File: config.mk
export PLATFORM = asap7
export DESIGN_NAME = mm_seq_ctrl
export DESIGN_NICKNAME = d
export VERILOG_FILES = /design/src/rtl/mm_pkg.sv /design/src/rtl/mm_loop_ctr.sv /design/src/rtl/mm_seq_ctrl.sv
export SDC_FILE = /design/constraint.sdc
export NUM_CORES = 1
export LEC_CHECK = 0
export BUFFER_PORTS_ARGS = -buffer_cell BUFx2_ASAP7_75t_R
export CAP_MARGIN = 20
export CORE_MARGIN = 0.75
export CORE_UTILIZATION = 30
export CORNER = WC
export CTS_BUF_LIST = BUFx8_ASAP7_75t_R
export DETAILED_ROUTE_END_ITERATION = 12
export SYNTH_ARGS = -nofsm -noshare
export SYNTH_HDL_FRONTEND = slang
export SYNTH_SLANG_ARGS = --single-unit
export TNS_END_PERCENT = 5
File: constraint.sdc
# times in ps, capacitances in fF
create_clock -name clk -period 400 [get_ports clk]
set_input_delay 60 -clock clk [delete_from_list [all_inputs] [get_ports clk]]
set_output_delay 60 -clock clk [all_outputs]
set_load 0.5 [all_outputs]
File: src/rtl/mm_pkg.sv
`default_nettype none
// ============================================================================
// Module      : mm_pkg
// Description : Shared definitions for the matrix-multiply sequencer.
//               Holds the sequencer state encoding, a ceil-log2 constant
//               function used to size every index port, and the default
//               problem dimensions with the index widths derived from them.
// Revision    : 1.0 - initial release
// ============================================================================
package mm_pkg;

    typedef enum logic [2:0] {
        ST_IDLE    = 3'd0,
        ST_LOAD    = 3'd1,
        ST_COMPUTE = 3'd2,
        ST_WAIT    = 3'd3,
        ST_RESULT  = 3'd4,
        ST_DONE    = 3'd5
    } mm_seq_state_t;

    // Ceil-log2 with a floor of 1 bit, so a dimension of 1 still gets a
    // legal (one-bit) index vector.
    function automatic int mm_clog2(input int value);
        int width;
        width = 1;
        while ((1 << width) < value) width = width + 1;
        return width;
    endfunction

    // Default problem shape.
    localparam int c_def_m       = 3;
    localparam int c_def_k       = 2;
    localparam int c_def_n       = 3;
    localparam int c_def_num_mac = 2;
    localparam int c_def_mac_lat = 1;

    // Index widths for the default shape.
    localparam int c_def_ld_addr_w  = mm_clog2(c_def_m * c_def_k + c_def_k * c_def_n);
    localparam int c_def_sel_a_w    = mm_clog2(c_def_m * c_def_k);
    localparam int c_def_sel_b_w    = mm_clog2(c_def_k * c_def_n);
    localparam int c_def_res_addr_w = mm_clog2(c_def_m * c_def_n);

endpackage : mm_pkg
`default_nettype wire

File: src/rtl/mm_loop_ctr.sv
`default_nettype none
// ============================================================================
// Module      : mm_loop_ctr
// Description : Nested loop counter for the sequencer: k (inner term),
//               c0 (column-group base, stride NUM_MAC) and i (row).
//               Each step advances k; stepping at k_last wraps k and moves
//               to the next column group, wrapping c0 into the next row.
//   clk, reset  : clock, synchronous active-high reset
//   step        : advance the nest by one position
//   clear       : force all counters to 0
//   k_last      : k is at K-1
//   grp_last    : current group is the last one of the row
//   run_last    : current group is the last one of the last row
//   k, c0, i    : current loop indices
// Revision    : 1.0 - initial release
// ============================================================================
module mm_loop_ctr import mm_pkg::*; #(
    parameter int M       = c_def_m,
    parameter int K       = c_def_k,
    parameter int N       = c_def_n,
    parameter int NUM_MAC = c_def_num_mac
) (
    input  logic                   clk,
    input  logic                   reset,
    input  logic                   step,
    input  logic                   clear,
    output logic                   k_last,
    output logic                   grp_last,
    output logic                   run_last,
    output logic [mm_clog2(K)-1:0] k,
    output logic [mm_clog2(N)-1:0] c0,
    output logic [mm_clog2(M)-1:0] i
);

    localparam int c_k_w  = mm_clog2(K);
    localparam int c_c0_w = mm_clog2(N);
    localparam int c_i_w  = mm_clog2(M);

    logic [c_k_w-1:0]  r_k;
    logic [c_c0_w-1:0] r_c0;
    logic [c_i_w-1:0]  r_i;
    logic              w_i_last;

    assign k_last   = (r_k == c_k_w'(K - 1));
    // Compared in 32 bits so c0 + NUM_MAC cannot wrap.
    assign grp_last = ((32'(r_c0) + 32'(NUM_MAC)) >= 32'(N));
    assign w_i_last = (r_i == c_i_w'(M - 1));
    assign run_last = grp_last & w_i_last;

    always_ff @(posedge clk) begin
        if (reset || clear) begin
            r_k  <= '0;
            r_c0 <= '0;
            r_i  <= '0;
        end else if (step) begin
            if (k_last) begin
                r_k <= '0;
                if (grp_last) begin
                    r_c0 <= '0;
                    r_i  <= w_i_last ? '0 : r_i + c_i_w'(1);
                end else begin
                    // Not the last group, so c0 + NUM_MAC < N fits in c0.
                    r_c0 <= r_c0 + c_c0_w'(NUM_MAC);
                end
            end else begin
                r_k <= r_k + c_k_w'(1);
            end
        end
    end

    assign k  = r_k;
    assign c0 = r_c0;
    assign i  = r_i;

endmodule : mm_loop_ctr
`default_nettype wire

File: src/rtl/mm_seq_ctrl.sv
`default_nettype none
// ============================================================================
// Module      : mm_seq_ctrl
// Description : Sequencer for the C = A x B matrix-multiply datapath.
//               Loads operands (A row-major, then B row-major), then for
//               each row walks column groups of NUM_MAC lanes: K MAC cycles,
//               MAC_LAT drain cycles, one result presentation.
//   clk, reset          : clock, synchronous active-high reset
//   start, skip_load    : run request (IDLE only); skip_load reuses operands
//   ld_valid/ld_en/ld_addr : operand load handshake and register index
//   sel_a, sel_b        : A element (broadcast) and per-lane B element
//   mac_clr, mac_en     : MAC first-term load and per-lane enable
//   res_valid/res_ready/res_addr/res_mask : result group to the store
//   busy, done          : not-IDLE flag, one-cycle completion pulse
// Build option: MM_SEQ_RES_BACKPRESSURE_EN - when defined the RESULT state
//               waits for res_ready; otherwise RESULT lasts one cycle.
// Revision    : 1.0 - initial release
// ============================================================================
module mm_seq_ctrl import mm_pkg::*; #(
    parameter int M       = c_def_m,
    parameter int K       = c_def_k,
    parameter int N       = c_def_n,
    parameter int NUM_MAC = c_def_num_mac,
    parameter int MAC_LAT = c_def_mac_lat
) (
    input  logic                                  clk,
    input  logic                                  reset,
    input  logic                                  start,
    input  logic                                  skip_load,
    input  logic                                  ld_valid,
    output logic                                  ld_en,
    output logic [mm_clog2(M*K+K*N)-1:0]          ld_addr,
    output logic [mm_clog2(M*K)-1:0]              sel_a,
    output logic [NUM_MAC*mm_clog2(K*N)-1:0]      sel_b,
    output logic                                  mac_clr,
    output logic [NUM_MAC-1:0]                    mac_en,
    output logic                                  res_valid,
    input  logic                                  res_ready,
    output logic [mm_clog2(M*N)-1:0]              res_addr,
    output logic [NUM_MAC-1:0]                    res_mask,
    output logic                                  busy,
    output logic                                  done
);

    localparam int c_ld_w   = mm_clog2(M * K + K * N);
    localparam int c_sa_w   = mm_clog2(M * K);
    localparam int c_sb_w   = mm_clog2(K * N);
    localparam int c_ra_w   = mm_clog2(M * N);
    localparam int c_k_w    = mm_clog2(K);
    localparam int c_c0_w   = mm_clog2(N);
    localparam int c_i_w    = mm_clog2(M);
    localparam int c_wait_w = mm_clog2(MAC_LAT);

    mm_seq_state_t r_state;
    mm_seq_state_t w_state_next;

    logic [c_ld_w-1:0]   r_ld_addr;
    logic [c_wait_w-1:0] r_wait_cnt;
    logic                w_ld_last;
    logic                w_wait_last;
    logic                w_res_accept;
    logic                w_step;
    logic                w_clear;
    logic                w_k_last;
    logic                w_grp_last;
    logic                w_run_last;
    logic [c_k_w-1:0]    w_k;
    logic [c_c0_w-1:0]   w_c0;
    logic [c_i_w-1:0]    w_i;
    logic [NUM_MAC-1:0]  w_lane_valid;
    logic [NUM_MAC*c_sb_w-1:0] w_sel_b;
    logic [c_sa_w-1:0]   w_sel_a;
    logic [c_ra_w-1:0]   w_res_addr;

`ifdef MM_SEQ_RES_BACKPRESSURE_EN
    assign w_res_accept = res_ready;
`else
    // The store always accepts; res_ready has no effect in this build and
    // the OR only keeps the port referenced.
    assign w_res_accept = 1'b1 | res_ready;
`endif

    assign w_ld_last   = (r_ld_addr == c_ld_w'(M * K + K * N - 1));
    assign w_wait_last = (r_wait_cnt == c_wait_w'(MAC_LAT - 1));

    // k holds at K-1 through WAIT and RESULT so the group indices stay put
    // for res_addr; the accepting RESULT cycle carries into the next group.
    assign w_step  = ((r_state == ST_COMPUTE) && !w_k_last) ||
                     ((r_state == ST_RESULT) && w_res_accept);
    assign w_clear = (r_state == ST_IDLE) && start;

    mm_loop_ctr #(
        .M       (M),
        .K       (K),
        .N       (N),
        .NUM_MAC (NUM_MAC)
    ) u_loop_ctr (
        .clk      (clk),
        .reset    (reset),
        .step     (w_step),
        .clear    (w_clear),
        .k_last   (w_k_last),
        .grp_last (w_grp_last),
        .run_last (w_run_last),
        .k        (w_k),
        .c0       (w_c0),
        .i        (w_i)
    );

    // Per-lane column validity and B index. Only the last group of a row
    // can be partial, so earlier groups have every lane valid.
    for (genvar l = 0; l < NUM_MAC; l++) begin : g_lane
        assign w_lane_valid[l] = !w_grp_last || ((32'(w_c0) + 32'(l)) < 32'(N));
        assign w_sel_b[l*c_sb_w +: c_sb_w] = w_lane_valid[l] ?
            (c_sb_w'(w_k) * c_sb_w'(N) + c_sb_w'(w_c0) + c_sb_w'(l)) : '0;
    end

    assign w_sel_a    = c_sa_w'(w_i) * c_sa_w'(K) + c_sa_w'(w_k);
    assign w_res_addr = c_ra_w'(w_i) * c_ra_w'(N) + c_ra_w'(w_c0);

    // Operand load index and WAIT-state drain counter.
    always_ff @(posedge clk) begin
        if (reset || w_clear) begin
            r_ld_addr <= '0;
        end else if ((r_state == ST_LOAD) && ld_valid) begin
            r_ld_addr <= w_ld_last ? '0 : r_ld_addr + c_ld_w'(1);
        end
    end

    always_ff @(posedge clk) begin
        if (reset || (r_state != ST_WAIT) || w_wait_last) begin
            r_wait_cnt <= '0;
        end else begin
            r_wait_cnt <= r_wait_cnt + c_wait_w'(1);
        end
    end

    // State register.
    always_ff @(posedge clk) begin
        if (reset) begin
            r_state <= ST_IDLE;
        end else begin
            r_state <= w_state_next;
        end
    end

    // Next-state logic.
    always_comb begin
        w_state_next = r_state;
        case (r_state)
            ST_IDLE:    if (start) w_state_next = skip_load ? ST_COMPUTE : ST_LOAD;
            ST_LOAD:    if (ld_valid && w_ld_last) w_state_next = ST_COMPUTE;
            ST_COMPUTE: if (w_k_last) w_state_next = ST_WAIT;
            ST_WAIT:    if (w_wait_last) w_state_next = ST_RESULT;
            ST_RESULT:  if (w_res_accept) w_state_next = w_run_last ? ST_DONE : ST_COMPUTE;
            ST_DONE:    w_state_next = ST_IDLE;
            default:    w_state_next = ST_IDLE;
        endcase
    end

    // Output decode; every output not owned by the current state is 0.
    always_comb begin
        ld_en     = 1'b0;
        ld_addr   = '0;
        sel_a     = '0;
        sel_b     = '0;
        mac_clr   = 1'b0;
        mac_en    = '0;
        res_valid = 1'b0;
        res_addr  = '0;
        res_mask  = '0;
        done      = 1'b0;
        busy      = (r_state != ST_IDLE);
        case (r_state)
            ST_LOAD: begin
                ld_en   = ld_valid;
                ld_addr = r_ld_addr;
            end
            ST_COMPUTE: begin
                sel_a   = w_sel_a;
                sel_b   = w_sel_b;
                mac_en  = w_lane_valid;
                mac_clr = (w_k == '0);
            end
            ST_RESULT: begin
                res_valid = 1'b1;
                res_addr  = w_res_addr;
                res_mask  = w_lane_valid;
            end
            ST_DONE: begin
                done = 1'b1;
            end
            default: begin
                busy = (r_state != ST_IDLE);
            end
        endcase
    end

endmodule : mm_seq_ctrl
`default_nettype wire

==> impl_metrics.env, run 1 <==
export IMPL_gr_total_overflow=0
export IMPL_m2Wirelength_um=103
export IMPL_drt_pre_antenna_iters=4
export IMPL_path_max_fanout=4
export IMPL_setup_worst_path_end_class="primary output"
export IMPL_seqPwrFrac_pct=24.8
export IMPL_power_density_nw_per_um2=9090
export IMPL_wl_m3_um=128
export IMPL_antenna_cells=0
export IMPL_cts_sinks=12
export IMPL_violations="setup timing"
export IMPL_fin_setup_tns_ps=-29.5
export IMPL_cts_root_buf="BUFx8"
export IMPL_clk_latency_ps=61
export IMPL_maxCapViolCount=0
export IMPL_arrival_ps=349
export IMPL_syn_inst=113
export IMPL_path_clk_slew_ps=18
export IMPL_crit_cells=6
export IMPL_r2r_start="r_state[0]$_SDFFE_PP0P_"
export IMPL_fp_dieW_um=8.08
export IMPL_die_h_um=8.08
export IMPL_wl_um=270
export IMPL_intPower_uw=107
export IMPL_gp_congestion=0.502
export IMPL_grt_max_degree=13
export IMPL_placed_area_um2=16.2
export IMPL_whs_endpoint="r_state[2]$_SDFFE_PP0P_"
export IMPL_start_kind="register"
export IMPL_max_stage_delay_ps=101
export IMPL_viasPerCell=5.48
export IMPL_p_comb_share_pct=52.6
export IMPL_timing_rr_end="r_state[0]$_SDFFE_PP0P_"
export IMPL_setup_ws_ps=-8.67
export IMPL_switching_power_uw=55.5
export IMPL_cts_tree="done"
export IMPL_grt_setup_unrepaired="yes"
export IMPL_p_clk_share_pct=22.6
export IMPL_finalInstanceArea_um2=17.9
export IMPL_synth_warnings=1
export IMPL_synth_largest_area_cell="DFFHQNx1"
export IMPL_cts_htree_levels=1
export IMPL_nNetsFinal=162
export IMPL_status="complete, but fails checks"
export IMPL_hold_path_cell_count=2
export IMPL_antenna_left=0
export IMPL_finalMaxSlewViolations=0
export IMPL_p_leak_uw=0.276
export IMPL_wl_per_cell_um=1.34
export IMPL_final_common_cell="BUFx2"
export IMPL_cts_hold_buf=0
export IMPL_min_from="reset"
export IMPL_rr_worst_depth=6
export IMPL_crit_top_cell="BUFx3"
export IMPL_worst_path_buf_inv=3
export IMPL_min_period_ps=409
export IMPL_ys_ff_latch=12
export IMPL_core_area_um2=42.3
export IMPL_critPathTopFamily="simple AND/OR/NAND/NOR gates"
export IMPL_synth_area_per_cell_um2=0.115
export IMPL_route_detailed_drc=0
export IMPL_skew_ps=1.49
export IMPL_m4_length_um=25
export IMPL_dieArea_um2=65.2
export IMPL_drtIter0Drc=24
export IMPL_netlist_area_um2=13.0
export IMPL_io_buffers=29
export IMPL_vias=1107
export IMPL_synth_cell_type_count=31
export IMPL_cts_buffer_depth=2
export IMPL_cts_buffers=3
export IMPL_highest_layer="M5"
export IMPL_netlist_top_cells_area="DFFHQNx1 (27%), AND3x1 (10%), AND2x2 (8.8%)"
export IMPL_r2r_slack_ps=20
export IMPL_layout_common_cells="BUFx2 (30), AND3x1 (15), INVx1 (13)"
export IMPL_std_cell_rows=24
export IMPL_worst_slew_pin_slew_ps=95.4
export IMPL_setup_viol=11
export IMPL_p_sw_share_pct=34.1
export IMPL_ys_seq_area_share_pct=27.0
export IMPL_synth_top_area_share_pct=27.0
export IMPL_grt_pass1_vias=1060
export IMPL_start_util_pct=30.6
export IMPL_crit_chain="BUFx3 > NAND2x1 > OR2x6 > OR3x1 > INVx1 > BUFx3"
export IMPL_worst_path_max_delay_cell="DFFHQNx1"
export IMPL_fin_crit_sh_pct=102
export IMPL_num_io_pins=32
export IMPL_area_growth_pct=37.8
export IMPL_grt_pass1_wl_um=441
export IMPL_ir_worst_vdd_uv=2220
export IMPL_drive_gt1_share_pct=51.3
export IMPL_fmax_mhz=2450
export IMPL_dp_hpwl_um=199
export IMPL_startpoint="r_state[0]$_SDFFE_PP0P_"
export IMPL_finalHoldViolations=0
export IMPL_track_usage_pct=5.24
export IMPL_required_ps=340
export IMPL_hp_class="input pin to register"
export IMPL_worstSetupPathType="register to primary output"
export IMPL_slew_headroom_pct=70.2
## worst max-delay path by stage
stage,to
final,res_addr[3]
after global routing,res_addr[3]
after CTS,sel_b[2]
after detailed placement,mac_en[1]
after global placement,sel_b[5]
after floorplan,sel_b[2]
## cell families (layout without fill, tap and decap cells)
family / Yosys count / in the layout / synth area share [%]
simple gates: 52 / 52 / 37.2
buf+inv: 25 / 65 / 13.4
compound gates: 18 / 18 / 15.6
flops: 12 / 12 / 27.0
xor+xnor: 4 / 4 / 4.94
fa+ha+maj: 1 / 1 / 1.57
other cells: 1 / 2 / 0.337
## stage by stage
step | instances | utilization [%] | hold WS (ps) | total power [uW] | setup WS, ps
finish | 202 | 42.2 | 30.9 | 163 | -8.67
floorplan | 114 | - | 53.8 | 107 | 38.4
global route | 202 | 42.2 | 32.4 | 168 | -16.6
CTS | 199 | 41.5 | 29.7 | 158 | -8.80
detailed placement | 190 | 38.2 | 95.9 | 114 | 16.6
global placement | 190 | 38.2 | 94.8 | 114 | 18.9
## routing by layer
layer  global-route usage, %  vias up
M5                      1.79        0
M2                      10.4      575
M3                      10.4       62
M1                         -      450
M4                      2.84       20
M7                         0        -
M6                         0        0
## synthesized netlist by cell type (all sizes together)
library cell / count
OR4: 2
OR2: 1
AO221: 2
XNOR2: 2
DFFHQN: 12
NAND2: 5
NOR2: 7
AOI21: 3
XOR2: 2
AND2: 14
BUF: 7
OA21: 5
AND5: 2
OR5: 1
AO21: 4
TIELO: 1
OR3: 4
AND3: 16
FA: 1
INV: 18
OA211: 2
AO32: 1
AOI211: 1
## final cells by class
| class | count | area [um^2] |
|---|---|---|
| Sequential cell | 12 | 3.50 |
| Inverter | 18 | 0.977 |
| Multi-Input combinational cell | 75 | 7.86 |
| Fill cell | 213 | 24.5 |
| Tie cell | 2 | 0.0875 |
| Timing Repair Buffer | 42 | 3.30 |
| Clock buffer | 4 | 0.700 |
| Tap cell | 48 | 1.40 |
| Timing Repair inverter | 1 | 0.0583 |
## state kept, by name, indices dropped and copies added, names as in the netlist
| name | flops |
|---|---|
| r_wait_cnt | 1 |
| u_loop_ctr.c0 | 1 |
| r_state | 3 |
| u_loop_ctr.i | 2 |
| r_ld_addr | 4 |
| u_loop_ctr.k | 1 |
## what timing repair did
item	4_1_cts	5_1_grt
setup buffers	5	2
endpoints found under the setup margin	16	19
pin swaps	6	2
resized for setup	11	6
gates cloned	0	1
## power by group through the flow
stage | Sequential, uW | Clock, uW | Combinational (uW)
after floorplan | 38.1 | 0 | 69.2
after global placement | 41.6 | 0 | 71.9
after detailed placement | 41.5 | 0 | 72.7
after CTS | 40.3 | 37.1 | 81.1
after global routing | 40.7 | 37.9 | 89.6
final | 40.3 | 36.8 | 85.4
Power figures use the tool's default switching activity.
==> inputs of run 2 (changes only) <==
==> constraint.sdc (replaced) <==
# times in ps, capacitances in fF
create_clock -name clk -period 400 [get_ports clk]
set_input_delay 0 -clock clk [delete_from_list [all_inputs] [get_ports clk]]
set_output_delay 0 -clock clk [all_outputs]
set_load 0.5 [all_outputs]
==> impl_metrics.env, run 2 (same netlist as run 1, synthesis figures left out) <==
export IMPL_top_usage_layer="M2"
export IMPL_area_growth_pct=33.1
export IMPL_arrival_ps=381
export IMPL_dp_hpwl_um=200
export IMPL_wl_um=261
export IMPL_power_density_nw_per_um2=9070
export IMPL_antenna_cells=0
export IMPL_max_stage_delay_ps=88
export IMPL_start_kind="register"
export IMPL_viasPerCell=5.41
export IMPL_cts_tree="done"
export IMPL_cts_htree_levels=1
export IMPL_cts_buffer_depth=2
export IMPL_wl_per_cell_um=1.31
export IMPL_worst_path_buf_inv=4
export IMPL_fp_dieW_um=8.08
export IMPL_final_common_cell="BUFx2"
export IMPL_dieArea_um2=65.2
export IMPL_worstSetupPathType="register to primary output"
export IMPL_setup_worst_path_end_class="primary output"
export IMPL_use_m3_pct=9.65
export IMPL_placed_area_um2=16.1
export IMPL_finalMaxSlewViolations=0
export IMPL_std_cell_rows=24
export IMPL_maxCapViolCount=0
export IMPL_gp_congestion=0.493
export IMPL_min_period_ps=381
export IMPL_grt_pass1_wl_um=432
export IMPL_skew_ps=1.43
export IMPL_path_max_fanout=11
export IMPL_fin_setup_tns_ps=0
export IMPL_setup_viol=0
export IMPL_worst_slew_pin_slew_ps=94.2
export IMPL_cts_root_buf="BUFx8"
export IMPL_nNetsFinal=159
export IMPL_power_uw=157
export IMPL_grt_pass1_vias=1020
export IMPL_finalInstanceArea_um2=17.3
export IMPL_largest_reg_flops=4
export IMPL_hp_class="input pin to register"
export IMPL_route_detailed_drc=0
export IMPL_crit_chain="INVx1 > OR3x1 > INVx1 > BUFx3 > AND3x1 > BUFx2"
export IMPL_p_leak_uw=0.252
export IMPL_ir_worst_vdd_uv=1800
export IMPL_grt_setup_unrepaired="no"
export IMPL_cts_buffers=3
export IMPL_antenna_left=0
export IMPL_core_area_um2=42.3
export IMPL_holdWs_ps=4.96
export IMPL_clk_latency_ps=61
export IMPL_grtUsagem2_pct=10.8
export IMPL_track_usage_pct=5.06
export IMPL_crit_top_cell="INVx1"
export IMPL_start_util_pct=30.6
export IMPL_critPathTopFamily="buffers and inverters"
export IMPL_die_h_um=8.08
export IMPL_fmax_mhz=2620
export IMPL_required_ps=400
export IMPL_drt_pre_antenna_iters=2
export IMPL_layout_common_cells="BUFx2 (39), INVx1 (15), AND3x1 (15)"
export IMPL_status="complete, no violations"
export IMPL_vias=1076
export IMPL_drtIter0Drc=29
export IMPL_io_buffers=29
export IMPL_slew_headroom_pct=70.6
export IMPL_finalHoldViolations=0
export IMPL_fin_crit_sh_pct=95.4
export IMPL_top_register="r_ld_addr"
export IMPL_cts_sinks=12
export IMPL_grt_m4_usage_pct=2.46
export IMPL_grt_max_degree=12
export IMPL_num_io_pins=32
export IMPL_path_clk_slew_ps=18
export IMPL_gr_total_overflow=0
export IMPL_drive_gt1_share_pct=50.3
export IMPL_worst_path_max_delay_cell="DFFHQNx1"
-- run 2: routing by layer --
| metal | wire length (um) | up-vias |
|---|---|---|
| M2 | 106 | 543 |
| M3 | 119 | 68 |
| M5 | 11 | 0 |
| M6 | 0 | 0 |
| M1 | - | 444 |
| M7 | 0 | - |
| M4 | 24 | 21 |
-- run 2: stage by stage --
| step | std cells | utilization [%] | worst slack, ps |
|---|---|---|---|
| after floorplan | 114 | - | 48.2 |
| after global placement | 189 | 38.0 | 45.5 |
| after detailed placement | 189 | 38.0 | 43.4 |
| after CTS | 196 | 40.3 | 0.693 |
| after global routing | 199 | 40.8 | 1.61 |
| final | 199 | 40.8 | 18.6 |
-- run 2: layout make-up --
cell class	count	area, um^2
Fill cell	219	25.1
Tie cell	2	0.0875
Inverter	18	0.933
Sequential cell	12	3.53
Tap cell	48	1.40
Multi-Input combinational cell	75	7.70
Clock buffer	4	0.700
Timing Repair Buffer	40	2.93
-- run 2: tightest hold or removal path: stages --
cell     delay [ps]
BUFx2            22
AOI21x1          31
AND3x1           31
-- run 2: path summary, 6_finish.rpt --
| kind | startpoint | to | slack (ps) | depth (start not counted) |
|---|---|---|---|---|
| max | r_state[2]$_SDFFE_PP0P_ | sel_b[5] | 19 | 6 |
| min reg2reg | r_ld_addr[2]$_SDFFE_PP0P_ | r_ld_addr[2]$_SDFFE_PP0P_ | 122 | 2 |
| max reg2reg | r_state[1]$_SDFFE_PP0P_ | r_ld_addr[2]$_SDFFE_PP0P_ | 47 | 5 |
| min | start | u_loop_ctr.c0[1]$_SDFFE_PP0P_ | 5 | 3 |
-- run 2: power breakdown --
group | internal, uW | switching [uW]
registers | 35.9 | 4.54
clock network | 26.4 | 10.4
logic | 41.1 | 38.1
-- run 2: repair_timing --
action                                  4_1_cts  5_1_grt
pin swaps                                     0        0
hold buffers                                  2        0
endpoints found under the setup margin       10       10
endpoints found under the hold margin         2        0
setup buffers                                 1        3
resized for setup                             2        1
==> inputs of run 3 (changes only) <==
- CELL_PAD_IN_SITES_DETAIL_PLACEMENT: default -> 1
- CELL_PAD_IN_SITES_GLOBAL_PLACEMENT: default -> 1
- PLACE_DENSITY_LB_ADDON: default -> 0.1
==> impl_metrics.env, run 3 (same netlist as run 1, synthesis figures left out) <==
export IMPL_seq_area_um2=3.53
export IMPL_slew_headroom_pct=69.0
export IMPL_dieArea_um2=65.2
export IMPL_fmax_mhz=2620
export IMPL_m2Wirelength_um=116
export IMPL_multiInputGateArea_um2=7.70
export IMPL_grtUsagem2_pct=11.0
export IMPL_drive_gt1_share_pct=51.6
export IMPL_worst_path_max_delay_cell="DFFHQNx2"
export IMPL_viasPerCell=5.31
export IMPL_area_growth_pct=34.3
export IMPL_cts_sinks=12
export IMPL_required_ps=400
export IMPL_finalMaxSlewViolations=0
export IMPL_vias=1067
export IMPL_gp_congestion=0.485
export IMPL_std_cell_rows=24
export IMPL_wl_m3_um=134
export IMPL_path_clk_slew_ps=18
export IMPL_top_register="r_ld_addr"
export IMPL_nNetsFinal=161
export IMPL_timing_rr_end="r_ld_addr[2]$_SDFFE_PP0P_"
export IMPL_wl_per_cell_um=1.39
export IMPL_worstSetupPathType="register to primary output"
export IMPL_die_h_um=8.08
export IMPL_p_leak_uw=0.255
export IMPL_r2r_start="r_state[1]$_SDFFE_PP0P_"
export IMPL_finalHoldViolations=0
export IMPL_clk_latency_ps=61
export IMPL_min_from="start"
export IMPL_largest_reg_flops=4
export IMPL_status="complete, no violations"
export IMPL_antenna_cells=0
export IMPL_cts_tree="done"
export IMPL_grt_max_degree=13
export IMPL_antenna_left=0
export IMPL_skew_ps=1.48
export IMPL_ir_worst_vdd_uv=1450
export IMPL_grt_setup_unrepaired="no"
export IMPL_drtIter0Drc=11
export IMPL_hold_path_cell_count=3
export IMPL_start_kind="register"
export IMPL_gr_total_overflow=0
export IMPL_cts_buffers=3
export IMPL_grt_pass1_vias=1035
export IMPL_arrival_ps=382
export IMPL_setup_worst_path_end_class="primary output"
export IMPL_cts_root_buf="BUFx8"
export IMPL_wl_um=279
export IMPL_fin_setup_tns_ps=0
export IMPL_start_util_pct=30.6
export IMPL_fin_crit_sh_pct=95.6
export IMPL_fp_dieW_um=8.08
export IMPL_layout_common_cells="BUFx2 (42), AND3x1 (15), INVx1 (14)"
export IMPL_path_max_fanout=12
export IMPL_max_stage_delay_ps=97
export IMPL_grt_m4_usage_pct=1.83
export IMPL_hp_class="input pin to register"
export IMPL_use_m3_pct=10.9
export IMPL_startpoint="r_state[0]$_SDFFE_PP0P_"
export IMPL_power_density_nw_per_um2=8940
export IMPL_io_buffers=29
export IMPL_m4_length_um=15
export IMPL_crit_top_cell="BUFx2"
export IMPL_rr_worst_depth=5
export IMPL_n_fill_cell=315
export IMPL_worst_slew_pin_slew_ps=99.1
export IMPL_cts_htree_levels=1
export IMPL_top_usage_layer="M2"
export IMPL_cts_buffer_depth=2
export IMPL_setup_viol=0
export IMPL_grt_pass1_wl_um=452
export IMPL_min_period_ps=382
export IMPL_crit_chain="INVx5 > OR3x1 > INVx1 > BUFx2 > AND3x1 > BUFx2"
export IMPL_core_area_um2=42.3
export IMPL_num_io_pins=32
export IMPL_drt_pre_antenna_iters=3
export IMPL_whs_endpoint="u_loop_ctr.c0[1]$_SDFFE_PP0P_"
export IMPL_final_common_cell="BUFx2"
export IMPL_track_usage_pct=5.47
export IMPL_maxCapViolCount=0
export IMPL_finalNonFillerCells=201
export IMPL_dp_hpwl_um=215
export IMPL_power_uw=156
export IMPL_route_detailed_drc=0
export IMPL_r2r_slack_ps=42
export IMPL_final_core_util_pct=41.2
export IMPL_placed_cells=190
==> run 3: cell type report <==
type	instances	share of cell area [%]
Multi-Input combinational cell	75	44.2
Sequential cell	12	20.3
Timing Repair Buffer	42	17.6
Tap cell	48	8.03
Inverter	18	5.44
Clock buffer	4	4.02
Tie cell	2	0.502
==> run 3: where the power goes <==
group	leakage (uW)	internal, uW	switching [uW]
registers	0.0326	35.9	4.56
clock network	0.0132	26.4	10.7
logic	0.210	40.1	37.8
total	0.255	102	53.1
==> run 3: what timing repair did <==
item                                    4_1_cts  5_1_grt
endpoints found under the setup margin       10       10
hold buffers                                  2        0
hold endpoints to repair                      2        0
setup buffers                                 1        4
resized for setup                             2        1
==> run 3: through the flow <==
step	area [um^2]	setup slack [ps]	hold WS (ps)
6_report	17.4	17.7	6.84
2_1_floorplan	13.0	48.2	-6.21
3_5_place_dp	16.2	46.7	33.8
3_3_place_gp	16.2	45.4	34.5
4_1_cts	17.1	3.36	8.62
5_1_grt	17.4	0.930	10.2
==> run 3: how the worst max path moves through the flow <==
stage,endpoint,slack [ps],cells past startpoint
6_report,sel_b[2],18,6
4_1_cts,sel_b[2],3,5
2_1_floorplan,r_state[0]$_SDFFE_PP0P_,48,6
3_3_place_gp,r_ld_addr[2]$_SDFFE_PP0P_,45,4
3_5_place_dp,r_ld_addr[2]$_SDFFE_PP0P_,47,4
5_1_grt,sel_b[5],0.9,6
==> run 3: worst max-delay path, delay by kind of cell, from the launching register on <==
family	cells	cell delay [ps]
buffers and inverters	4	129
flip-flops	1	97
AND/OR/NAND/NOR	2	93
==> run 3: per-layer routing <==
metal  part of all wire, %  vias up
M2                      42      557
M6                       0        0
M1                       -      448
M7                       0        -
M4                     5.4       22
M5                     4.3        0
M3                      48       40
